### src/rtl/uart_cmd_rx.sv
// UART receiver assembling four bytes MSB-first into a 32-bit command word.
// Define UART_RX_PARITY_EN for 8E1 frames (even parity); default is 8N1.
module uart_cmd_rx #(
  parameter int CLKS_PER_BIT = 434,
  parameter int TIMEOUT_BITS = 40
) (
  input  logic        clk,
  input  logic        rst,
  input  logic        RXD,
  output logic [31:0] cmd_word,
  output logic        cmd_valid,
  input  logic        cmd_ready,
  output logic        frame_err,
  output logic        overrun
);

  localparam int CW = (CLKS_PER_BIT > 1) ? $clog2(CLKS_PER_BIT) : 1;
  localparam int HALF = CLKS_PER_BIT / 2;
  localparam int TO_CYC = TIMEOUT_BITS * CLKS_PER_BIT;
  localparam int TW = $clog2(TO_CYC + 1);

  localparam logic [CW-1:0] BIT_LAST = CW'(CLKS_PER_BIT - 1);
  localparam logic [CW-1:0] HALF_LAST = CW'(HALF - 1);
  localparam logic [TW-1:0] TO_LAST = TW'(TO_CYC);

  typedef enum logic [2:0] {
    S_IDLE,
    S_START,
    S_DATA,
`ifdef UART_RX_PARITY_EN
    S_PARITY,
`endif
    S_STOP,
    S_WAIT_HIGH
  } state_t;

  logic          rxd_meta_q;
  logic          rxd_q;
  state_t        state_q;
  logic [CW-1:0] clk_cnt_q;
  logic [2:0]    bit_cnt_q;
  logic [7:0]    shift_q;
  logic [1:0]    byte_cnt_q;
  logic [23:0]   asm_q;
  logic [31:0]   new_word_q;
  logic          word_done_q;
  logic          frame_err_q;
  logic [TW-1:0] idle_cnt_q;
  logic [31:0]   cmd_word_q;
  logic          cmd_valid_q;
  logic          overrun_q;

  logic rxd;
  logic bit_tick;
  logic stop_ok;
  logic timeout_hit;
  logic accept;

  assign rxd = rxd_q;
  assign bit_tick = (clk_cnt_q == BIT_LAST);
  assign timeout_hit = (idle_cnt_q == TO_LAST);
  assign accept = cmd_valid_q & cmd_ready;

`ifdef UART_RX_PARITY_EN
  logic par_err_q;
  assign stop_ok = rxd & ~par_err_q;
`else
  assign stop_ok = rxd;
`endif

  always_ff @(posedge clk or negedge rst) begin
    if (!rst) begin
      rxd_meta_q <= 1'b1;
      rxd_q      <= 1'b1;
    end else begin
      rxd_meta_q <= RXD;
      rxd_q      <= rxd_meta_q;
    end
  end

  always_ff @(posedge clk or negedge rst) begin
    if (!rst) begin
      state_q     <= S_IDLE;
      clk_cnt_q   <= '0;
      bit_cnt_q   <= '0;
      shift_q     <= '0;
      byte_cnt_q  <= '0;
      asm_q       <= '0;
      new_word_q  <= '0;
      word_done_q <= 1'b0;
      frame_err_q <= 1'b0;
`ifdef UART_RX_PARITY_EN
      par_err_q   <= 1'b0;
`endif
    end else begin
      frame_err_q <= 1'b0;
      word_done_q <= 1'b0;
      unique case (state_q)
        S_IDLE: begin
          clk_cnt_q <= '0;
          if (timeout_hit) byte_cnt_q <= '0;
          if (!rxd) begin
            state_q   <= S_START;
            bit_cnt_q <= '0;
          end
        end
        S_START: begin
          if (clk_cnt_q == HALF_LAST) begin
            clk_cnt_q <= '0;
            state_q   <= rxd ? S_IDLE : S_DATA;
          end else begin
            clk_cnt_q <= clk_cnt_q + CW'(1);
          end
        end
        S_DATA: begin
          if (bit_tick) begin
            clk_cnt_q <= '0;
            shift_q   <= {rxd, shift_q[7:1]};
            bit_cnt_q <= bit_cnt_q + 3'd1;
            if (bit_cnt_q == 3'd7) begin
`ifdef UART_RX_PARITY_EN
              state_q <= S_PARITY;
`else
              state_q <= S_STOP;
`endif
            end
          end else begin
            clk_cnt_q <= clk_cnt_q + CW'(1);
          end
        end
`ifdef UART_RX_PARITY_EN
        S_PARITY: begin
          if (bit_tick) begin
            clk_cnt_q <= '0;
            // even parity: the data ones plus this bit must be even
            par_err_q <= rxd ^ (^shift_q);
            state_q   <= S_STOP;
          end else begin
            clk_cnt_q <= clk_cnt_q + CW'(1);
          end
        end
`endif
        S_STOP: begin
          if (bit_tick) begin
            clk_cnt_q <= '0;
            if (stop_ok) begin
              state_q    <= S_IDLE;
              byte_cnt_q <= byte_cnt_q + 2'd1;
              if (byte_cnt_q == 2'd3) begin
                word_done_q <= 1'b1;
                new_word_q  <= {asm_q, shift_q};
              end else begin
                asm_q <= {asm_q[15:0], shift_q};
              end
            end else begin
              state_q     <= S_WAIT_HIGH;
              frame_err_q <= 1'b1;
              byte_cnt_q  <= '0;
            end
          end else begin
            clk_cnt_q <= clk_cnt_q + CW'(1);
          end
        end
        S_WAIT_HIGH: begin
          clk_cnt_q <= '0;
          if (rxd) state_q <= S_IDLE;
        end
        default: state_q <= S_IDLE;
      endcase
    end
  end

  // counts idle time only while a partial word is pending; saturates
  always_ff @(posedge clk or negedge rst) begin
    if (!rst) begin
      idle_cnt_q <= '0;
    end else if (state_q != S_IDLE || byte_cnt_q == 2'd0) begin
      idle_cnt_q <= '0;
    end else if (!timeout_hit) begin
      idle_cnt_q <= idle_cnt_q + TW'(1);
    end
  end

  always_ff @(posedge clk or negedge rst) begin
    if (!rst) begin
      cmd_word_q  <= '0;
      cmd_valid_q <= 1'b0;
      overrun_q   <= 1'b0;
    end else begin
      overrun_q <= 1'b0;
      if (word_done_q) begin
        if (!cmd_valid_q || accept) begin
          cmd_word_q  <= new_word_q;
          cmd_valid_q <= 1'b1;
        end else begin
          overrun_q <= 1'b1;
        end
      end else if (accept) begin
        cmd_valid_q <= 1'b0;
      end
    end
  end

  assign cmd_word  = cmd_word_q;
  assign cmd_valid = cmd_valid_q;
  assign frame_err = frame_err_q;
  assign overrun   = overrun_q;

endmodule
### config.mk
export PLATFORM = asap7
export DESIGN_NAME = uart_cmd_rx
export DESIGN_NICKNAME = d
export VERILOG_FILES = /design/src/rtl/uart_cmd_rx.sv
export SDC_FILE = /design/constraint.sdc
export NUM_CORES = 1
export LEC_CHECK = 0
export BUFFER_PORTS_ARGS = -buffer_cell BUFx2_ASAP7_75t_R
export CORE_MARGIN = 1
export CORE_UTILIZATION = 56
export CORNER = BC
export CTS_BUF_LIST = BUFx2_ASAP7_75t_R BUFx4_ASAP7_75t_R BUFx8_ASAP7_75t_R
export DETAILED_ROUTE_END_ITERATION = 10
export GPL_TIMING_DRIVEN = 0
export PLACE_DENSITY = 0.84
export SLEW_MARGIN = 20
export SYNTH_ARGS = -nofsm -noshare
export SYNTH_HDL_FRONTEND = slang
export SYNTH_SLANG_ARGS = --single-unit
### constraint.sdc
# times in ps, capacitances in fF
create_clock -name clk -period 210 [get_ports clk]
set_clock_uncertainty 20 [all_clocks]
set_input_delay 10.5 -clock clk [delete_from_list [all_inputs] [get_ports clk]]
set_output_delay 10.5 -clock clk [all_outputs]
set_load 0.5 [all_outputs]
### asap7_excerpts/config.mk
# Some lines of asap7/config.mk
# The design's config.mk overrides what is set with ?=.
export DONT_USE_CELLS          = *x1p*_ASAP7* *xp*_ASAP7*
export DONT_USE_CELLS          += SDF* ICG*
export PLACE_DENSITY ?= 0.60
export MIN_ROUTING_LAYER       ?= M2
export MIN_CLK_ROUTING_LAYER   ?= M4
export MAX_ROUTING_LAYER       ?= M7
### asap7_excerpts/tech.lef
# Some lines of asap7/lef/asap7_tech_1x_201209.lef
LAYER M2
  TYPE ROUTING ;
  DIRECTION HORIZONTAL ;
  WIDTH 0.018 ;
  PITCH 0.045 0.036 ;
END M2
LAYER M3
  TYPE ROUTING ;
  DIRECTION VERTICAL ;
  PITCH 0.036 ;
  WIDTH 0.018 ;
END M3
LAYER M4
  TYPE ROUTING ;
  DIRECTION HORIZONTAL ;
  PITCH 0.048 ;
  WIDTH 0.024 ;
END M4
LAYER M5
  TYPE ROUTING ;
  DIRECTION VERTICAL ;
  PITCH 0.048 ;
  WIDTH 0.024 ;
END M5
LAYER M6
  TYPE ROUTING ;
  DIRECTION HORIZONTAL ;
  PITCH 0.064 ;
  WIDTH 0.032 ;
END M6
LAYER M7
  TYPE ROUTING ;
  DIRECTION VERTICAL ;
  PITCH 0.064 ;
  WIDTH 0.032 ;
  TYPE ROUTING ;
  DIRECTION VERTICAL ;
END M7
# Some lines of asap7/lef/asap7sc7p5t_28_R_1x_220121a.lef
SITE asap7sc7p5t
  CLASS CORE ;
  SIZE 0.054 BY 0.270 ;
END asap7sc7p5t
### asap7_excerpts/setRC.tcl
# Some lines of asap7/setRC.tcl
# kohm/um and fF/um, for estimates until the routed wires are extracted.
set_layer_rc -layer M2 -resistance 4.62311E-02 -capacitance 1.84542E-01
set_layer_rc -layer M3 -resistance 3.63251E-02 -capacitance 1.53955E-01
set_layer_rc -layer M4 -resistance 2.03083E-02 -capacitance 1.89434E-01
set_layer_rc -layer M5 -resistance 1.93005E-02 -capacitance 1.71593E-01
set_layer_rc -layer M6 -resistance 1.18619E-02 -capacitance 1.76146E-01
set_layer_rc -layer M7 -resistance 1.25311E-02 -capacitance 1.47030E-01
set_wire_rc -signal -resistance 3.23151E-02 -capacitance 1.73323E-01
set_wire_rc -clock -resistance 5.13971E-02 -capacitance 1.44549E-01
### asap7_excerpts/cells.lib
/* Parts of the Liberty data used for synthesis and timing (excerpt, values as in the source).
   Cells: for some kinds of gate, the type with the most instances after synthesis of the first run.
   It also covers part of the worst setup path after layout of the first run. Delay tables are given
   for some arcs of that path, cut to the rows and columns near its slews and loads. Of an arc's
   conditions, only those that set its delay on the path are kept. Further tables are examples, with
   their first few index points only. All files have the units and conditions of the first.
   Everything else is left out. */
/* asap7/lib/NLDM/asap7sc7p5t_AO_RVT_FF_nldm_211120.lib.gz */
library (asap7sc7p5t_AO_RVT_FF_nldm_211120) {
  delay_model : table_lookup;
  capacitive_load_unit (1,ff);
  leakage_power_unit : "1pW";
  time_unit : "1ps";
  voltage_unit : "1V";
  nom_temperature : 0;
  nom_voltage : 0.77;
  operating_conditions (PVT_0P77V_0C) {
    process : 1;
    temperature : 0;
    voltage : 0.77;
  }
  lu_table_template (delay_template_7x7_x1) {
    variable_1 : input_net_transition;
    variable_2 : total_output_net_capacitance;
  }
  cell (AOI21x1_ASAP7_75t_R) {
    area : 0.11664;
    leakage_power () {
      value : 80.7926;
    }
    pin (Y) {
      direction : output;
      function : "(!A1 * !B) + (!A2 * !B)";
      max_capacitance : 23.04;
      timing () {
        related_pin : "B";
        timing_sense : negative_unate;
        timing_type : combinational;
        when : "(A1 * !A2)";
        cell_rise (delay_template_7x7_x1) {
          index_1 ("5, 10, 20");
          index_2 ("0.72, 1.44");
          values ( \
            "7.57425, 9.47029", \
            "9.04459, 10.9626", \
            "11.4443, 13.8547" \
          );
        }
      }
    }
    pin (A1) {
      direction : input;
      capacitance : 1.23979;
      rise_capacitance : 1.22328;
      fall_capacitance : 1.23979;
    }
    pin (A2) {
      direction : input;
      capacitance : 1.08977;
      rise_capacitance : 1.08884;
      fall_capacitance : 1.08977;
    }
    pin (B) {
      direction : input;
      capacitance : 1.24162;
      rise_capacitance : 1.24162;
      fall_capacitance : 1.23913;
    }
  }
}
/* asap7/lib/NLDM/asap7sc7p5t_INVBUF_RVT_FF_nldm_220122.lib.gz */
library (asap7sc7p5t_INVBUF_RVT_FF_nldm_211120) {
  lu_table_template (delay_template_7x7_x1) {
    variable_1 : input_net_transition;
    variable_2 : total_output_net_capacitance;
  }
  cell (BUFx6f_ASAP7_75t_R) {
    area : 0.1458;
    pin (Y) {
      direction : output;
      function : "A";
      max_capacitance : 184.32;
      timing () {
        related_pin : "A";
        timing_sense : positive_unate;
        timing_type : combinational;
        cell_fall (delay_template_7x7_x1) {
          index_1 ("5, 10, 20");
          index_2 ("2.88, 5.76, 11.52");
          values ( \
            "11.6621, 13.293, 16.0337", \
            "13.3651, 14.9841, 17.745", \
            "16.4406, 18.0847, 20.795" \
          );
        }
      }
    }
    pin (A) {
      direction : input;
      capacitance : 1.33316;
      rise_capacitance : 1.33316;
      fall_capacitance : 1.32962;
    }
  }
}
/* asap7/lib/NLDM/asap7sc7p5t_SIMPLE_RVT_FF_nldm_211120.lib.gz */
library (asap7sc7p5t_SIMPLE_RVT_FF_nldm_250407) {
  lu_table_template (delay_template_7x7) {
    variable_1 : input_net_transition;
    variable_2 : total_output_net_capacitance;
  }
  cell (AND2x2_ASAP7_75t_R) {
    area : 0.08748;
    cell_leakage_power : 91.3895;
    leakage_power () {
      value : 91.3895;
    }
    pin (Y) {
      direction : output;
      function : "(A * B)";
      max_capacitance : 92.16;
      timing () {
        related_pin : "B";
        timing_sense : positive_unate;
        timing_type : combinational;
        cell_fall (delay_template_7x7) {
          index_1 ("5, 10");
          index_2 ("1.44, 2.88, 5.76");
          values ( \
            "13.9294, 16.1726, 19.993", \
            "15.5715, 17.8149, 21.6388" \
          );
        }
      }
    }
    pin (A) {
      direction : input;
      capacitance : 0.565527;
      rise_capacitance : 0.565527;
      fall_capacitance : 0.554236;
    }
    pin (B) {
      direction : input;
      capacitance : 0.577011;
      rise_capacitance : 0.576139;
      fall_capacitance : 0.577011;
    }
  }
  cell (OR5x1_ASAP7_75t_R) {
    area : 0.11664;
    pin (Y) {
      direction : output;
      function : "(A) + (B) + (C) + (D) + (E)";
      max_capacitance : 46.08;
      timing () {
        related_pin : "E";
        timing_sense : positive_unate;
        timing_type : combinational;
        cell_fall (delay_template_7x7) {
          index_1 ("5, 10");
          index_2 ("2.88, 5.76");
          values ( \
            "39.835, 48.3359", \
            "40.6736, 49.1681" \
          );
        }
      }
    }
    pin (A) {
      direction : input;
      capacitance : 0.56734;
      rise_capacitance : 0.56734;
      fall_capacitance : 0.565436;
    }
    pin (B) {
      direction : input;
      capacitance : 0.522478;
      rise_capacitance : 0.511084;
      fall_capacitance : 0.522478;
    }
    pin (C) {
      direction : input;
      capacitance : 0.520474;
      rise_capacitance : 0.508527;
      fall_capacitance : 0.520474;
    }
    pin (D) {
      direction : input;
      capacitance : 0.52088;
      rise_capacitance : 0.508005;
      fall_capacitance : 0.52088;
    }
    pin (E) {
      direction : input;
      capacitance : 0.561649;
      rise_capacitance : 0.547954;
      fall_capacitance : 0.561649;
    }
  }
}
/* asap7/lib/NLDM/asap7sc7p5t_SEQ_RVT_FF_nldm_220123.lib */
library (asap7sc7p5t_SEQ_RVT_FF_nldm_220123) {
  lu_table_template (delay_template_7x7) {
    variable_1 : input_net_transition;
    variable_2 : total_output_net_capacitance;
  }
  power_lut_template (passive_power_template_7x1) {
    variable_1 : input_transition_time;
  }
  cell (DFFASRHQNx1_ASAP7_75t_R) {
    area : 0.37908;
    leakage_power () {
      value : 190.671;
    }
    pin (QN) {
      direction : output;
      function : "IQN";
      max_capacitance : 46.08;
      timing () {
        related_pin : "CLK";
        timing_sense : non_unate;
        timing_type : rising_edge;
        cell_rise (delay_template_7x7) {
          index_1 ("10, 20");
          index_2 ("1.44, 2.88, 5.76");
          values ( \
            "42.001, 47.8334, 57.5094", \
            "44.7092, 50.5411, 60.2201" \
          );
        }
      }
    }
    pin (CLK) {
      direction : input;
      capacitance : 0.503152;
      rise_capacitance : 0.503152;
      fall_capacitance : 0.502958;
      internal_power () {
        when : "(!D * !RESETN * !SETN * !QN)";
        rise_power (passive_power_template_7x1) {
          index_1 ("5, 10, 20");
          values ( \
            "0.3345, 0.32966, 0.324972" \
          );
        }
      }
    }
    pin (D) {
      direction : input;
      capacitance : 0.623429;
      rise_capacitance : 0.623429;
      fall_capacitance : 0.620511;
    }
    pin (RESETN) {
      direction : input;
      capacitance : 0.802909;
      rise_capacitance : 0.802909;
      fall_capacitance : 0.800303;
    }
    pin (SETN) {
      direction : input;
      capacitance : 1.16446;
      rise_capacitance : 1.16211;
      fall_capacitance : 1.16446;
    }
    ff (IQN,IQNN) {
      clear : "!SETN";
      clocked_on : "CLK";
      next_state : "!D";
      preset : "!RESETN";
    }
  }
}
[Yosys cells after proc, flatten, opt, wreduce, memory -nomap -nowiden]
Index checks and enable logic that the tools add are counted.
Operators by class
  $add $sub $neg: 4
  eq/ne operators: 18
  multiplexer cells: 33
  bitwise logic cells: 2
  reductions and logical operators: 20
Operators with widths (number)
  15-bit two-way mux: 2
  3-bit two-way mux: 9
  9-bit case mux with 3 select lines: 1
  9-bit two-way mux: 2
  15-bit by 1-bit adder with 15-bit output, second input constant: 1
  15-bit equality test, second input constant: 1
  3-bit case mux with 5 select lines: 1
  2-bit inequality test, second input constant: 7
  1-bit two-way mux: 12
  9-bit by 1-bit adder with 9-bit output, second input constant: 1
  9-bit by 8-bit equality test with 1-bit output, second input constant: 1
  9-bit equality test, second input constant: 1
  2-bit two-way mux: 4
  4-bit AND reduction: 2
  3-bit by 2-bit equality test with 1-bit output, second input constant: 2
  3-bit equality test, second input constant: 2
  3-bit case mux with 2 select lines: 1
  2-bit AND reduction: 3
  3-bit AND reduction: 2
  6-bit AND reduction: 1
  2-bit nonzero test: 3
  3-bit nonzero test: 2
  2-bit by 1-bit inequality test with 1-bit output, second input constant: 2
  2-bit case mux with 2 select lines: 1
  11 further kinds: 13
Storage, ports and cells
  register bits: 134
  bits of input ports: 4
  output and inout port bits: 35
  logic and storage cells: 92

[Logic depth before layout (Yosys ltp)]
Gate-level depths: netlist of the first run.
  depth after elaboration: 5
  gate-level depth with buffers: 8
  gate-level depth less buffers: 5

[Worst setup path after synthesis of the first run]
Ideal clock, no wire load.
  path type: register to register
  from: reg clk_cnt_q[6]
  to: reg asm_q[4]
  library setup time: 15.2 ps
  arrival time: 199.2 ps
  data required time: 174.8 ps
  path slack: -24.4 ps
  cell stages (with the launch flop): 8
  path buffers: 2
  path through: DFFASRHQNx1 INVx2 OR5x1 BUFx6f OR5x2 BUFx6f AND2x2 AOI21x1
On the way
  cells in the longest elaborated chain, start to end: 2
Ends and longest elaborated chain
  start: declaration: RTL line 40  | logic [CW-1:0] clk_cnt_q;
  start signal: assignment: RTL line 112  | clk_cnt_q <= clk_cnt_q + CW'(1);
  start signal: assignment: RTL line 128  | clk_cnt_q <= clk_cnt_q + CW'(1);
  start signal: assignment: RTL line 161  | clk_cnt_q <= clk_cnt_q + CW'(1);
  9-bit equality test: RTL line 60  | assign bit_tick = (clk_cnt_q == BIT_LAST);
  4-bit AND reduction (no line)
  end signal: assignment: RTL line 153  | asm_q <= {asm_q[15:0], shift_q};
  end: declaration: RTL line 44  | logic [23:0] asm_q;
Every way passes these cells.
A chain may end at the register's enable or synchronous reset.

[Worst setup path in the final report of the first run]
  from: reg clk_cnt_q[3]
  to: reg new_word_q[15]
On the way
  cells in the longest elaborated chain, start to end: 2
Ends and longest elaborated chain
  9-bit equality test: RTL line 60
  4-bit AND reduction (no line)
  end signal: assignment: RTL line 151  | new_word_q <= {asm_q, shift_q};
  end: declaration: RTL line 45  | logic [31:0] new_word_q;
Every way passes these cells.

[The excerpt's cells in the synthesized netlist of the first run]
Cells by type
  DFFASRHQNx1: number 134, total area 50.797 µm²
  AND2x2: number 71, total area 6.211 µm²
  AOI21x1: number 67, total area 7.815 µm²
  OR5x1: number 4, total area 0.467 µm²
  BUFx6f: number 3, total area 0.437 µm²
  other types (29): number 263, total area 22.512 µm²
  all cells: number 542, total area 88.238 µm²

[Worst setup path after layout of the first run, arc by arc]
With extracted wires. A load is pins plus wire; the timer also models wire resistance, so a delay can differ from the table's value at that load.
Launch
  path type: register to register
  launch clock arrival: 56.7 ps
Arcs
  DFFASRHQNx1: arc CLK->QN, transitions rise->rise, input wire delay 0.0 ps, slew at the input 12.1 ps, fanout 2, load 1.86 fF, cell delay 44.2 ps, arrival at the output 100.9 ps
  INVx1: arc A->Y, transitions rise->fall, input wire delay 0.2 ps, slew at the input 21.3 ps, fanout 1, load 0.68 fF, cell delay 7.4 ps, arrival at the output 108.4 ps
  OR5x1: arc E->Y, transitions fall->fall, input wire delay 0.1 ps, slew at the input 8.5 ps, fanout 4, load 3.31 fF, cell delay 41.4 ps, arrival at the output 149.9 ps
  OR5x2: arc B->Y, transitions fall->fall, input wire delay 0.5 ps, slew at the input 25.7 ps, fanout 2, load 2.85 fF, cell delay 42.5 ps, arrival at the output 192.9 ps
  BUFx6f: arc A->Y, transitions fall->fall, input wire delay 0.4 ps, slew at the input 18.0 ps, fanout 5, load 7.96 fF, cell delay 17.3 ps, arrival at the output 210.6 ps
  BUFx6f: arc A->Y, transitions fall->fall, input wire delay 2.9 ps, slew at the input 14.6 ps, fanout 5, load 4.61 fF, cell delay 15.5 ps, arrival at the output 229.0 ps
  AND2x2: arc B->Y, transitions fall->fall, input wire delay 0.7 ps, slew at the input 8.3 ps, fanout 1, load 1.31 fF, cell delay 14.8 ps, arrival at the output 244.4 ps
  AOI21x1: arc B->Y, transitions fall->rise, input wire delay 0.1 ps, slew at the input 7.2 ps, fanout 1, load 0.84 fF, cell delay 8.5 ps, arrival at the output 253.1 ps
End of the path
  arrival time: 253.1 ps
  data required time: 231.5 ps
  path slack: -21.7 ps

==> impl_table.tex, run 1 <==
\begin{tabular}{lr}
\hline
Metric & Value \\
\hline
\multicolumn{2}{l}{\textbf{Worst setup path}} \\
\quad Number of cells on the worst reg-to-reg path & 7 \\
\quad Slowest stage cell, crit path & DFFASRHQNx1\_ASAP7\_75t\_R \\
\quad Reg-to-Reg Start & clk\_cnt\_q[3] \\
\quad Ordered list of cells on the worst path & INVx1 -> OR5x1 -> OR5x2 -> BUFx6f -> BUFx6f -> AND2x2 -> AOI21x1 \\
\quad Critical path launch point type & flip-flop \\
\quad Buf/Inv on CP & 3 \\
\quad Data arrival, critical path & 253 ps \\
\quad Top Family by Delay on Critical Path & simple AND/OR/NAND/NOR gates \\
\quad Kind of critical path & reg2reg \\
\quad Crit path required time & 231 ps \\
\quad Longest individual stage delay on the worst path & 44 ps \\
\quad Highest fanout seen on the critical path & 5 \\
\quad Internal reg-to-reg setup slack & -22 ps \\
\quad Most Frequent Cell on Critical Path & BUFx6f\_ASAP7\_75t\_R \\
\quad Worst setup EP type & flip-flop \\
\quad Reg2Reg Capture Point & new\_word\_q[15] \\
\multicolumn{2}{l}{\textbf{Die}} \\
\quad Chip Width & 14.55 um \\
\quad Die outline area & 211.8 um\^{}2 \\
\quad Core ar. & 154.9 um\^{}2 \\
\quad Die height & 14.55 um \\
\quad Top-Level Pins & 39 \\
\quad Effective utilization at floorplan & 56.95\% \\
\quad Number of core rows & 46 \\
\multicolumn{2}{l}{\textbf{Finish}} \\
\quad Final Core Density & 73.79\% \\
\quad Number of nets in the layout & 803 \\
\quad Area of the multi-input gates & 35.78 um\^{}2 \\
\quad Fraction of final layout cells with drive strength greater than 1 & 37.24\% \\
\quad Highest-count cells in the layout ignoring fill and taps & DFFASRHQNx1\_ASAP7\_75t\_R, TIEHIx1\_ASAP7\_75t\_R, AOI21x1\_ASAP7\_75t\_R \\
\quad Final cell area excluding filler cells & 114.3 um\^{}2 \\
\quad Area taken by flip-flops and latches & 50.80 um\^{}2 \\
\quad Layout overhead on the synthesized area & 29.56\% \\
\quad Filler cells & 682 \\
\quad Antenna Cells & 0 \\
\multicolumn{2}{l}{\textbf{Power}} \\
\quad Net switching fraction of the power & 30.72\% \\
\quad Highest ir drop seen on vdd & 5390 uV \\
\quad Relative contribution of sequential cells to total power & 37.8\% \\
\quad Static Leak & 69.67 nW \\
\quad Part of the total power dissipated in the clock network & 58.1\% \\
\quad Psw & 0.0004300 W \\
\quad Pwr Density & 12240 nW/um\^{}2 \\
\quad Combinational share of power & 4.1\% \\
\quad Internal power & 0.0009697 W \\
\multicolumn{2}{l}{\textbf{Global route}} \\
\quad Remaining Overflow, GRT & 0 \\
\quad Most utilized layer in the global route result & M3 \\
\quad Via count of the first global-routing pass & 5612 \\
\quad Overall routing resource usage & 9.584\% \\
\quad First-pass GRT wire length & 2645 um \\
\quad M4 Use GR & 2.479\% \\
\quad M3 track demand over resource in global routing & 21.71\% \\
\quad Global routing M2 resource utilization & 19.68\% \\
\quad Pin count of the biggest net entering global routing & 52 \\
\multicolumn{2}{l}{\textbf{CTS}} \\
\quad Max clock buf depth & 2 \\
\quad Root buffer cell & BUFx4\_ASAP7\_75t\_R \\
\quad CTS tree & done \\
\quad Clock-pin slew on the worst setup and hold paths & 12 ps \\
\quad Total CTS buffers & 17 \\
\quad H-tree levels & 4 \\
\quad Insertion delay of the later-clocked pin in the worst-skew pair & 57 ps \\
\quad Clock sink count & 134 \\
\multicolumn{2}{l}{\textbf{Hold path}} \\
\quad Tightest Hold Check Type & in2async \\
\multicolumn{2}{l}{\textbf{Timing}} \\
\quad Actual transition at the worst max-transition pin & 146.2 ps \\
\quad Final count of pins violating max slew & 0 \\
\quad Worst hold slack & 0.9033 ps \\
\quad TNS Setup & -1050 ps \\
\quad Max Fclk & 4317 MHz \\
\quad Final hold violation count & 0 \\
\quad Post-route fraction of the period consumed by the critical path & 110.3\% \\
\quad Slew Limit Headroom & 54.32\% \\
\quad Setup repair after global routing missed its margin & yes \\
\quad Worst-case setup margin in the final layout & -21.66 ps \\
\quad Time the final worst path needs with I/O delays and setup & 231.7 ps \\
\quad Final setup violation count & 75 \\
\multicolumn{2}{l}{\textbf{Outcome}} \\
\quad Status & finished with violations \\
\quad Violated checks & negative setup slack \\
\multicolumn{2}{l}{\textbf{Synthesis}} \\
\quad Post-Synthesis Cells & 542 \\
\quad Mean post-synth cell area & 0.1628 um\^{}2 \\
\quad Synthesis Warnings & 1 \\
\quad Cell area after synthesis & 88.24 um\^{}2 \\
\quad Yosys reg bits & 134 \\
\quad Unique cell type count in the Yosys netlist & 34 \\
\quad Post-synthesis sequential area ratio & 57.57\% \\
\multicolumn{2}{l}{\textbf{Drt}} \\
\quad TritonRoute pass-1 iters & 4 \\
\quad Post-DRT Antenna Nets & 0 \\
\quad WL final & 1575 um \\
\quad Overall via count from detail\_route & 5762 \\
\quad Iter 0 DRT Violations & 123 \\
\quad Routed length per placed instance & 1.744 um \\
\quad Via density & 6.381 \\
\quad DRC errors left & 0 \\
\multicolumn{2}{l}{\textbf{Placed design}} \\
\quad Number of port buffers & 38 \\
\quad Placement-stage cell area & 102.5 um\^{}2 \\
\quad Detailed-placement wirelength estimate & 1022 um \\
\quad Routability congestion estimate from global placement & 0.5673 \\
\quad Worst Setup Slack post-DPL & -40.81 ps \\
\multicolumn{2}{l}{\textbf{Flow run}} \\
\quad Max-capacitance violation count & 0 \\
\hline
\end{tabular}
[sequential cells by signal (all words and copies together) (netlist names), 3 cells and up]
name / count
cmd_word: 32
new_word_q: 32
asm_q: 24
idle_cnt_q: 15
clk_cnt_q: 9
shift_q: 8
bit_cnt_q: 3
state_q: 3
[area by class of cell]
type,count,share of cell area (%)
flip-flops and latches,134,44.43
clock buffers,19,2.844
clock inverters,12,0.8417
well taps,92,2.347
tie cells,134,5.127
repair buffers,108,8.583
inverters,53,2.041
plain buffers,24,2.487
multi-input cells,327,31.30
[cells in the mapped netlist]
| master | number | area [um^2] |
|---|---|---|
| AND4x1_ASAP7_75t_R | 3 | 0.3062 |
| OR4x2_ASAP7_75t_R | 1 | 0.1166 |
| OA211x2_ASAP7_75t_R | 2 | 0.2333 |
| OR5x2_ASAP7_75t_R | 1 | 0.1312 |
| AO22x1_ASAP7_75t_R | 1 | 0.1312 |
| XOR2x2_ASAP7_75t_R | 5 | 0.8019 |
| AOI21x1_ASAP7_75t_R | 67 | 7.815 |
| DFFASRHQNx1_ASAP7_75t_R | 134 | 50.80 |
| AND2x2_ASAP7_75t_R | 71 | 6.211 |
| AO32x1_ASAP7_75t_R | 2 | 0.2333 |
| BUFx2_ASAP7_75t_R | 13 | 0.9477 |
| AO211x2_ASAP7_75t_R | 1 | 0.2333 |
| OR5x1_ASAP7_75t_R | 4 | 0.4666 |
| INVx2_ASAP7_75t_R | 1 | 0.05832 |
| OR3x2_ASAP7_75t_R | 1 | 0.1021 |
| BUFx3_ASAP7_75t_R | 10 | 0.8748 |
| AO21x1_ASAP7_75t_R | 6 | 0.5249 |
| OR2x2_ASAP7_75t_R | 9 | 0.7873 |
| OR4x1_ASAP7_75t_R | 5 | 0.5103 |
| NOR2x1_ASAP7_75t_R | 5 | 0.4374 |
| BUFx4f_ASAP7_75t_R | 1 | 0.1166 |
| AND3x1_ASAP7_75t_R | 30 | 2.624 |
| INVx1_ASAP7_75t_R | 52 | 2.274 |
| OAI21x1_ASAP7_75t_R | 8 | 0.9331 |
| OA21x2_ASAP7_75t_R | 36 | 3.674 |
| TIEHIx1_ASAP7_75t_R | 1 | 0.04374 |
| OR3x1_ASAP7_75t_R | 14 | 1.225 |
| AND3x2_ASAP7_75t_R | 1 | 0.1021 |
| AOI211x1_ASAP7_75t_R | 1 | 0.1750 |
| BUFx6f_ASAP7_75t_R | 3 | 0.4374 |
| AOI22x1_ASAP7_75t_R | 1 | 0.1458 |
| XNOR2x2_ASAP7_75t_R | 1 | 0.1604 |
| NAND2x1_ASAP7_75t_R | 49 | 4.287 |
| NOR3x1_ASAP7_75t_R | 2 | 0.3208 |
[tightest hold or removal path, cell delays in order]
cell	delay, ps
BUFx2_ASAP7_75t_R	10
BUFx2_ASAP7_75t_R	11
BUFx4_ASAP7_75t_R	16
BUFx2_ASAP7_75t_R	60
[per-layer routing]
layer	up-vias	wire [um]	share of wire [%]
M5	0	39	2.5
M2	3243	508	32
M3	320	897	57
M4	49	129	8.2
M1	2150	-	-
M7	-	0	0
M6	0	0	0
[power groups by stage]
stage | Combinational [W] | Clock [W] | Sequential, W
CTS | 0.0000559 | 0.000820 | 0.000529
finish | 0.0000575 | 0.000814 | 0.000529
global route | 0.0000617 | 0.000850 | 0.000528
global placement | 0.0000439 | 0 | 0.000542
floorplan | 0.0000244 | 0 | 0.000542
detailed placement | 0.0000501 | 0 | 0.000542
[cell families (layout without fill, tap and decap cells)]
group / after synthesis / after routing / share of synthesized area (%)
buffers and inverters: 80 / 216 / 5.337
XOR/XNOR: 6 / 6 / 1.091
other: 1 / 134 / 0.04957
AND/OR/NAND/NOR: 196 / 196 / 19.98
flip-flops: 134 / 134 / 57.57
AO/OA/AOI/OAI: 125 / 125 / 15.98
[stage by stage]
stage,power (W),std cells
after CTS,0.001404,897
after floorplan,0.0005660,675
after detailed placement,0.0005917,807
after global routing,0.001440,903
after global placement,0.0005858,805
final,0.001400,903
[what timing repair did]
item,4_1_cts,5_1_grt
setup buffers,37,9
endpoints found under the hold margin,101,0
endpoints found under the setup margin,77,84
resized for setup,51,13
gates cloned,7,0
pin swaps,13,10
hold buffers,15,0
[worst max path at each step]
stage / end / cells after the start / startpoint
floorplan: idle_cnt_q[14] / 5 / idle_cnt_q[0]
global route: new_word_q[15] / 7 / clk_cnt_q[3]
global placement: rxd / 1 / rst
detailed placement: new_word_q[26] / 7 / clk_cnt_q[3]
CTS: new_word_q[13] / 8 / clk_cnt_q[6]
finish: new_word_q[15] / 7 / clk_cnt_q[3]
Power figures use the tool's default switching activity.
==> inputs of run 2 (changes only) <==
--- a/config.mk
+++ b/config.mk
@@ -5,14 +5,17 @@
 export SDC_FILE = /design/constraint.sdc
 export NUM_CORES = 1
 export LEC_CHECK = 0
+export ABC_AREA = 1
 export BUFFER_PORTS_ARGS = -buffer_cell BUFx2_ASAP7_75t_R
+export CELL_PAD_IN_SITES_DETAIL_PLACEMENT = 1
+export CELL_PAD_IN_SITES_GLOBAL_PLACEMENT = 2
 export CORE_MARGIN = 1
-export CORE_UTILIZATION = 56
+export CORE_UTILIZATION = 40
 export CORNER = BC
 export CTS_BUF_LIST = BUFx2_ASAP7_75t_R BUFx4_ASAP7_75t_R BUFx8_ASAP7_75t_R
 export DETAILED_ROUTE_END_ITERATION = 10
 export GPL_TIMING_DRIVEN = 0
-export PLACE_DENSITY = 0.84
+export PLACE_DENSITY = 0.85
 export SLEW_MARGIN = 20
 export SYNTH_ARGS = -nofsm -noshare
 export SYNTH_HDL_FRONTEND = slang
==> run 2 against run 1 <==
  * The run still ends with negative setup slack unresolved
  * Sequential share of layout area shrank 2.9 points
  * Count of clock-buffer cells in the layout rose by 1
  * Global-route usage decreased by 2.3 points
  * Largest power group unchanged
  * Routed wire length grew 10%
  * Final area is 7.1% higher
  * Power rose by 7.9%
==> impl_table.tex, run 2 <==
\begin{tabular}{lr}
\hline
Metric & Value \\
\hline
\multicolumn{2}{l}{\textbf{Worst setup path}} \\
\quad Critical path launch point type & flip-flop \\
\quad Longest individual stage delay on the worst path & 46 ps \\
\quad Kind of critical path & reg2reg \\
\quad Slowest stage cell, crit path & DFFASRHQNx1\_ASAP7\_75t\_R \\
\quad Worst setup EP type & flip-flop \\
\quad CP startpoint & clk\_cnt\_q[4] \\
\quad Crit path required time & 232 ps \\
\quad Data arrival, critical path & 246 ps \\
\quad Buf/Inv on CP & 2 \\
\quad Highest fanout seen on the critical path & 7 \\
\quad Top Family by Delay on Critical Path & simple AND/OR/NAND/NOR gates \\
\quad Ordered list of cells on the worst path & NOR2x1 -> NAND2x1 -> NOR2x2 -> NAND2x2 -> BUFx3 -> NOR2x2 -> BUFx6f -> NOR2x1 -> AO21x2 \\
\quad Reg-to-Reg Start & clk\_cnt\_q[4] \\
\multicolumn{2}{l}{\textbf{Power}} \\
\quad Pwr Density & 12350 nW/um\^{}2 \\
\quad Net switching fraction of the power & 30.29\% \\
\quad Highest ir drop seen on vdd & 3964 uV \\
\quad Static Leak & 67.27 nW \\
\quad Relative contribution of sequential cells to total power & 40.2\% \\
\quad Combinational share of power & 6.3\% \\
\quad Psw & 0.0004576 W \\
\quad Part of the total power dissipated in the clock network & 53.5\% \\
\quad Internal power & 0.001053 W \\
\multicolumn{2}{l}{\textbf{Drt}} \\
\quad DRC errors left & 0 \\
\quad WL final & 1740 um \\
\quad TritonRoute pass-1 iters & 2 \\
\quad Via density & 5.747 \\
\quad Overall via count from detail\_route & 6006 \\
\quad Iter 0 DRT Violations & 133 \\
\quad Post-DRT Antenna Nets & 0 \\
\quad Routed length per placed instance & 1.665 um \\
\multicolumn{2}{l}{\textbf{Timing}} \\
\quad Actual transition at the worst max-transition pin & 96.29 ps \\
\quad Final setup violation count & 71 \\
\quad Final hold violation count & 0 \\
\quad Time the final worst path needs with I/O delays and setup & 223.9 ps \\
\quad Worst-case setup margin in the final layout & -13.91 ps \\
\quad Slew Limit Headroom & 69.91\% \\
\quad Post-route fraction of the period consumed by the critical path & 106.6\% \\
\quad Final count of pins violating max slew & 0 \\
\quad Setup repair after global routing missed its margin & yes \\
\quad Max Fclk & 4466 MHz \\
\multicolumn{2}{l}{\textbf{Synthesis}} \\
\quad Top cells by area, synth & DFFASRHQNx1\_ASAP7\_75t\_R, NOR2x1\_ASAP7\_75t\_R, INVx1\_ASAP7\_75t\_R, OAI21x1\_ASAP7\_75t\_R, AO21x1\_ASAP7\_75t\_R \\
\quad Area leader, netlist & DFFASRHQNx1\_ASAP7\_75t\_R \\
\quad Mean post-synth cell area & 0.1470 um\^{}2 \\
\quad Most frequently used cell type in the post-synthesis netlist & DFFASRHQNx1\_ASAP7\_75t\_R \\
\quad Top cell type's share of synthesized area & 52.12\% \\
\quad Dominant synthesized flop cell & DFFASRHQNx1\_ASAP7\_75t\_R \\
\quad Post-synthesis sequential area ratio & 52.12\% \\
\quad Unique cell type count in the Yosys netlist & 31 \\
\quad Yosys reg bits & 134 \\
\quad Post-Synthesis Cells & 663 \\
\quad Cell area after synthesis & 97.47 um\^{}2 \\
\quad Top cells by instance count after synthesis & DFFASRHQNx1\_ASAP7\_75t\_R, INVx1\_ASAP7\_75t\_R, NOR2x1\_ASAP7\_75t\_R \\
\quad Share of synthesized registers carrying an async set or reset & 100.0\% \\
\quad Synthesis Warnings & 1 \\
\multicolumn{2}{l}{\textbf{CTS}} \\
\quad CTS tree & done \\
\quad Clock sink count & 134 \\
\quad Root buffer cell & BUFx4\_ASAP7\_75t\_R \\
\quad Insertion delay of the later-clocked pin in the worst-skew pair & 59 ps \\
\quad Total CTS buffers & 17 \\
\quad Max clock buf depth & 2 \\
\quad Clock-pin slew on the worst setup and hold paths & 15 ps \\
\quad H-tree levels & 4 \\
\multicolumn{2}{l}{\textbf{Die}} \\
\quad Top-Level Pins & 39 \\
\quad Chip Width & 17.61 um \\
\quad Effective utilization at floorplan & 40.72\% \\
\quad Die height & 17.61 um \\
\quad Core ar. & 239.3 um\^{}2 \\
\quad Die outline area & 310.1 um\^{}2 \\
\quad Number of core rows & 57 \\
\multicolumn{2}{l}{\textbf{Placed design}} \\
\quad Worst Setup Slack post-DPL & -32.22 ps \\
\quad Number of port buffers & 38 \\
\quad Detailed-placement wirelength estimate & 1220 um \\
\quad Routability congestion estimate from global placement & 0.5370 \\
\multicolumn{2}{l}{\textbf{Finish}} \\
\quad Area taken by flip-flops and latches & 50.80 um\^{}2 \\
\quad Layout overhead on the synthesized area & 25.57\% \\
\quad Final Core Density & 51.13\% \\
\quad Fraction of final layout cells with drive strength greater than 1 & 26.75\% \\
\quad Highest-count cells in the layout ignoring fill and taps & DFFASRHQNx1\_ASAP7\_75t\_R, TIEHIx1\_ASAP7\_75t\_R, INVx1\_ASAP7\_75t\_R \\
\quad Filler cells & 1617 \\
\quad Antenna Cells & 0 \\
\quad Area of the multi-input gates & 38.81 um\^{}2 \\
\quad Number of nets in the layout & 922 \\
\multicolumn{2}{l}{\textbf{Flow run}} \\
\quad Max-capacitance violation count & 0 \\
\multicolumn{2}{l}{\textbf{Global route}} \\
\quad Via count of the first global-routing pass & 6237 \\
\quad Pin count of the biggest net entering global routing & 64 \\
\quad Overall routing resource usage & 7.252\% \\
\quad First-pass GRT wire length & 2919 um \\
\quad Remaining Overflow, GRT & 0 \\
\multicolumn{2}{l}{\textbf{Outcome}} \\
\quad Status & finished with violations \\
\quad Violated checks & negative setup slack \\
\multicolumn{2}{l}{\textbf{Hold path}} \\
\quad Tightest Hold Check Type & in2async \\
\hline
\end{tabular}
==> run 2: cell count changes in the layout (fill, tap and decap cells not counted), moves of 12 or more <==
cell	before	now
AOI21x1_ASAP7_75t_R	67	15
OAI21x1_ASAP7_75t_R	8	44
INVx1_ASAP7_75t_R	52	129
AND2x2_ASAP7_75t_R	23	11
AND2x4_ASAP7_75t_R	48	0
NOR2x1_ASAP7_75t_R	4	107
OA21x2_ASAP7_75t_R	36	3
BUFx3_ASAP7_75t_R	43	31
NAND2x2_ASAP7_75t_R	0	36
AO21x1_ASAP7_75t_R	6	53
NAND2x1_ASAP7_75t_R	49	32
AO21x2_ASAP7_75t_R	0	20
==> run 2: worst register-to-register path, stage by stage (launching register included) <==
cell                     delay (ps)
DFFASRHQNx1_ASAP7_75t_R          46
NOR2x1_ASAP7_75t_R               17
NAND2x1_ASAP7_75t_R              18
NOR2x2_ASAP7_75t_R               13
NAND2x2_ASAP7_75t_R              14
BUFx3_ASAP7_75t_R                18
NOR2x2_ASAP7_75t_R               15
BUFx6f_ASAP7_75t_R               23
NOR2x1_ASAP7_75t_R               11
AO21x2_ASAP7_75t_R               13
==> run 2: per-stage QoR <==
stage | cell area (um^2) | instances | hold WS [ps] | setup TNS (ps) | total power [W]
floorplan | 103.7 | 796 | -35.29 | -595.8 | 0.0006669
global placement | 109.8 | 948 | -8.432 | -1510 | 0.0007044
detailed placement | 110.5 | 950 | -8.344 | -1622 | 0.0007092
CTS | 119.8 | 1028 | 6.700 | -434.5 | 0.001523
global route | 122.4 | 1045 | 7.193 | -1165 | 0.001561
finish | 122.4 | 1045 | 6.343 | -637.6 | 0.001511
==> run 2: metal layers <==
layer,part of all wire (%),track usage (%),vias to the layer above,wire (um)
M1,-,-,2398,-
M2,37,15.21,3404,646
M3,56,16.34,163,976
M4,4.5,1.662,41,78
M5,2.2,1.971,0,38
M6,0,0,0,0
M7,0,0,-,0
==> run 2: area by class of cell <==
type                            instances  share of cell area (%)
Buffer                                 22                   2.931
Clock buffer                           20                   2.633
Clock inverter                         12                  0.7624
Inverter                              134                   4.896
Multi-Input combinational cell        372                   31.71
Sequential cell                       134                   41.51
Tap cell                              114                   2.716
Tie cell                              134                   4.789
Timing Repair Buffer                  103                   8.053
==> run 2: power by group through the flow <==
stage | registers (W) | logic, W | clock network (W)
finish | 0.000608 | 0.0000949 | 0.000809
global route | 0.000608 | 0.000102 | 0.000851
CTS | 0.000608 | 0.0000946 | 0.000820
detailed placement | 0.000622 | 0.0000876 | 0
global placement | 0.000623 | 0.0000814 | 0
floorplan | 0.000620 | 0.0000464 | 0
==> run 2: cell families (layout without fill, tap and decap cells) <==
logic type	count (synthesis)	count (layout)	share of synthesized area (%)
buf+inv	156	291	9.424
xor+xnor	5	5	0.8227
flops	134	134	52.12
simple gates	227	227	22.47
other cells	1	134	0.04488
compound gates	140	140	15.12
==> run 2: path summary, 6_finish.rpt <==
check | to | slack, ps | cells after the start
max in group asynchronous | new_word_q[31] | 55 | 8
max | asm_q[19] | -14 | 9
min in group clk | cmd_valid | 10 | 8
min | clk_cnt_q[5] | 6 | 6
max reg2reg | asm_q[19] | -14 | 9
min reg2reg | rxd | 12 | 1
==> run 2: repair_timing <==
action,CTS,global route
endpoints found under the hold margin,94,0
gates resized for setup,23,26
setup buffers,24,14
setup endpoints to repair,81,71
cloned,4,3
hold buffers,18,0
pin swaps,7,24
==> inputs of run 3 (changes only) <==
--- a/config.mk
+++ b/config.mk
@@ -16,6 +16,7 @@
 export DETAILED_ROUTE_END_ITERATION = 10
 export GPL_TIMING_DRIVEN = 0
 export PLACE_DENSITY = 0.85
+export REMOVE_ABC_BUFFERS = 1
 export SLEW_MARGIN = 20
 export SYNTH_ARGS = -nofsm -noshare
 export SYNTH_HDL_FRONTEND = slang
==> run 3 against run 2 <==
  * The flow still finishes with violations (negative setup slack)
  * Count of clock-buffer cells in the layout down 1
  * Via count increased by 4.9%
  * Routed wire length grew 10%
  * Critical endpoint is now asm_q[4]
  * Highest routed layer unchanged
==> impl_table.tex, run 3 (synthesis results as in run 2) <==
\begin{tabular}{lr}
\hline
Metric & Value \\
\hline
\multicolumn{2}{l}{\textbf{Outcome}} \\
\quad Status & finished with violations \\
\quad Violated checks & negative setup slack \\
\multicolumn{2}{l}{\textbf{Finish}} \\
\quad Fraction of final layout cells with drive strength greater than 1 & 28.87\% \\
\quad Layout overhead on the synthesized area & 26.42\% \\
\quad Final cell area excluding filler cells & 123.2 um\^{}2 \\
\quad Antenna Cells & 0 \\
\quad Final Core Density & 51.48\% \\
\quad Non-filler cells, final & 1032 \\
\quad Highest-count cells in the layout ignoring fill and taps & DFFASRHQNx1\_ASAP7\_75t\_R, TIEHIx1\_ASAP7\_75t\_R, INVx1\_ASAP7\_75t\_R \\
\quad Number of nets in the layout & 909 \\
\multicolumn{2}{l}{\textbf{Hold path}} \\
\quad Tightest Hold Check Type & in2async \\
\multicolumn{2}{l}{\textbf{Timing}} \\
\quad Final count of pins violating max slew & 0 \\
\quad Slew Limit Headroom & 67.94\% \\
\quad Final setup violation count & 66 \\
\quad Max Fclk & 4495 MHz \\
\quad Post-route fraction of the period consumed by the critical path & 105.9\% \\
\quad Final hold violation count & 0 \\
\quad Time the final worst path needs with I/O delays and setup & 222.5 ps \\
\quad Worst-case setup margin in the final layout & -12.47 ps \\
\quad Setup repair after global routing missed its margin & yes \\
\quad Actual transition at the worst max-transition pin & 102.6 ps \\
\multicolumn{2}{l}{\textbf{Global route}} \\
\quad Via count of the first global-routing pass & 6292 \\
\quad Pin count of the biggest net entering global routing & 43 \\
\quad First-pass GRT wire length & 3113 um \\
\quad Remaining Overflow, GRT & 0 \\
\quad Overall routing resource usage & 7.887\% \\
\multicolumn{2}{l}{\textbf{Drt}} \\
\quad Post-DRT Antenna Nets & 0 \\
\quad Via density & 6.106 \\
\quad Routed length per placed instance & 1.862 um \\
\quad DRC errors left & 0 \\
\quad Iter 0 DRT Violations & 136 \\
\quad Overall via count from detail\_route & 6301 \\
\quad TritonRoute pass-1 iters & 3 \\
\quad WL final & 1922 um \\
\multicolumn{2}{l}{\textbf{Die}} \\
\quad Number of core rows & 57 \\
\quad Chip Width & 17.61 um \\
\quad Effective utilization at floorplan & 40.72\% \\
\quad Core ar. & 239.3 um\^{}2 \\
\quad Die outline area & 310.1 um\^{}2 \\
\quad Top-Level Pins & 39 \\
\quad Die height & 17.61 um \\
\multicolumn{2}{l}{\textbf{Worst setup path}} \\
\quad Kind of critical path & reg2reg \\
\quad Critical path launch point type & flip-flop \\
\quad Highest fanout seen on the critical path & 7 \\
\quad Crit path required time & 234 ps \\
\quad Number of cells on the worst reg-to-reg path & 9 \\
\quad Worst setup EP type & flip-flop \\
\quad Data arrival, critical path & 246 ps \\
\multicolumn{2}{l}{\textbf{CTS}} \\
\quad Clock sink count & 134 \\
\quad Total CTS buffers & 17 \\
\quad Insertion delay of the later-clocked pin in the worst-skew pair & 59 ps \\
\quad CTS tree & done \\
\quad H-tree levels & 4 \\
\quad Clock-pin slew on the worst setup and hold paths & 14 ps \\
\quad Root buffer cell & BUFx4\_ASAP7\_75t\_R \\
\quad Max clock buf depth & 2 \\
\multicolumn{2}{l}{\textbf{Power}} \\
\quad Final total power & 0.001536 W \\
\quad Highest ir drop seen on vdd & 4992 uV \\
\quad Static Leak & 63.80 nW \\
\quad Pwr Density & 12470 nW/um\^{}2 \\
\multicolumn{2}{l}{\textbf{Placed design}} \\
\quad Detailed-placement wirelength estimate & 1097 um \\
\quad Number of placed cells counting well taps & 931 \\
\quad Worst Setup Slack post-DPL & -78.97 ps \\
\quad Routability congestion estimate from global placement & 0.5380 \\
\quad Placement-stage cell area & 107.9 um\^{}2 \\
\quad Number of port buffers & 38 \\
\multicolumn{2}{l}{\textbf{Flow run}} \\
\quad Max-capacitance violation count & 0 \\
\hline
\end{tabular}
==> run 3: layer usage <==
metal | GRT usage (%) | wire length, um
M6 | 0 | 0
M7 | 0 | 0
M5 | 1.746 | 28
M4 | 2.173 | 114
M2 | 16.91 | 716
M3 | 17.50 | 1062
==> run 3: power breakdown <==
part | internal (W) | total (W) | switching, W
Sequential | 0.000597 | 0.000608 | 0.0000105
Clock | 0.000411 | 0.000830 | 0.000419
Combinational | 0.0000386 | 0.0000985 | 0.0000598
==> run 3: cell type report <==
class / instances / area (um^2)
clock buffers: 19 / 3.047
flip-flops and latches: 134 / 50.80
fillers: 1588 / 116.1
well taps: 114 / 3.324
repair buffers: 97 / 9.506
inverters: 134 / 5.978
clock inverters: 13 / 1.633
multi-input cells: 387 / 43.07
tie cells: 134 / 5.861
==> run 3: worst paths after layout <==
kind / from / to / slack [ps]
setup / recovery: clk_cnt_q[6] / asm_q[4] / -12
min in group clk: cmd_ready / cmd_valid / 11
max in group asynchronous: rst / asm_q[21] / 62
hold / removal: rst / cmd_word[30] / 7
hold reg to reg: rxd_meta_q / rxd / 12
setup reg to reg: clk_cnt_q[6] / asm_q[4] / -12
==> run 3: critical path: stages (launching register included) <==
cell and delay, ps:
DFFASRHQNx1_ASAP7_75t_R 45, INVx1_ASAP7_75t_R 14, NOR2x1_ASAP7_75t_R 10, NAND2x1_ASAP7_75t_R 14
NOR2x2_ASAP7_75t_R 16, NAND2x2_ASAP7_75t_R 26, NOR2x2_ASAP7_75t_R 15, BUFx6f_ASAP7_75t_R 19
NOR2x1_ASAP7_75t_R 9, AO21x2_ASAP7_75t_R 13
==> run 3: per-stage QoR <==
step / TNS [ps] / hold WS (ps)
final: -477.9 / 7.391
after global routing: -979.1 / 7.358
after CTS: -362.3 / 6.209
after detailed placement: -4403 / -8.340
after global placement: -9787 / -8.374
after floorplan: -6494 / -35.29
==> run 3: what timing repair did <==
item,in CTS,in global routing
setup endpoints to repair,97,85
setup buffers,31,6
pin swaps,47,18
hold buffers,18,0
resized for setup,48,27
cloned,14,1
endpoints found under the hold margin,119,0
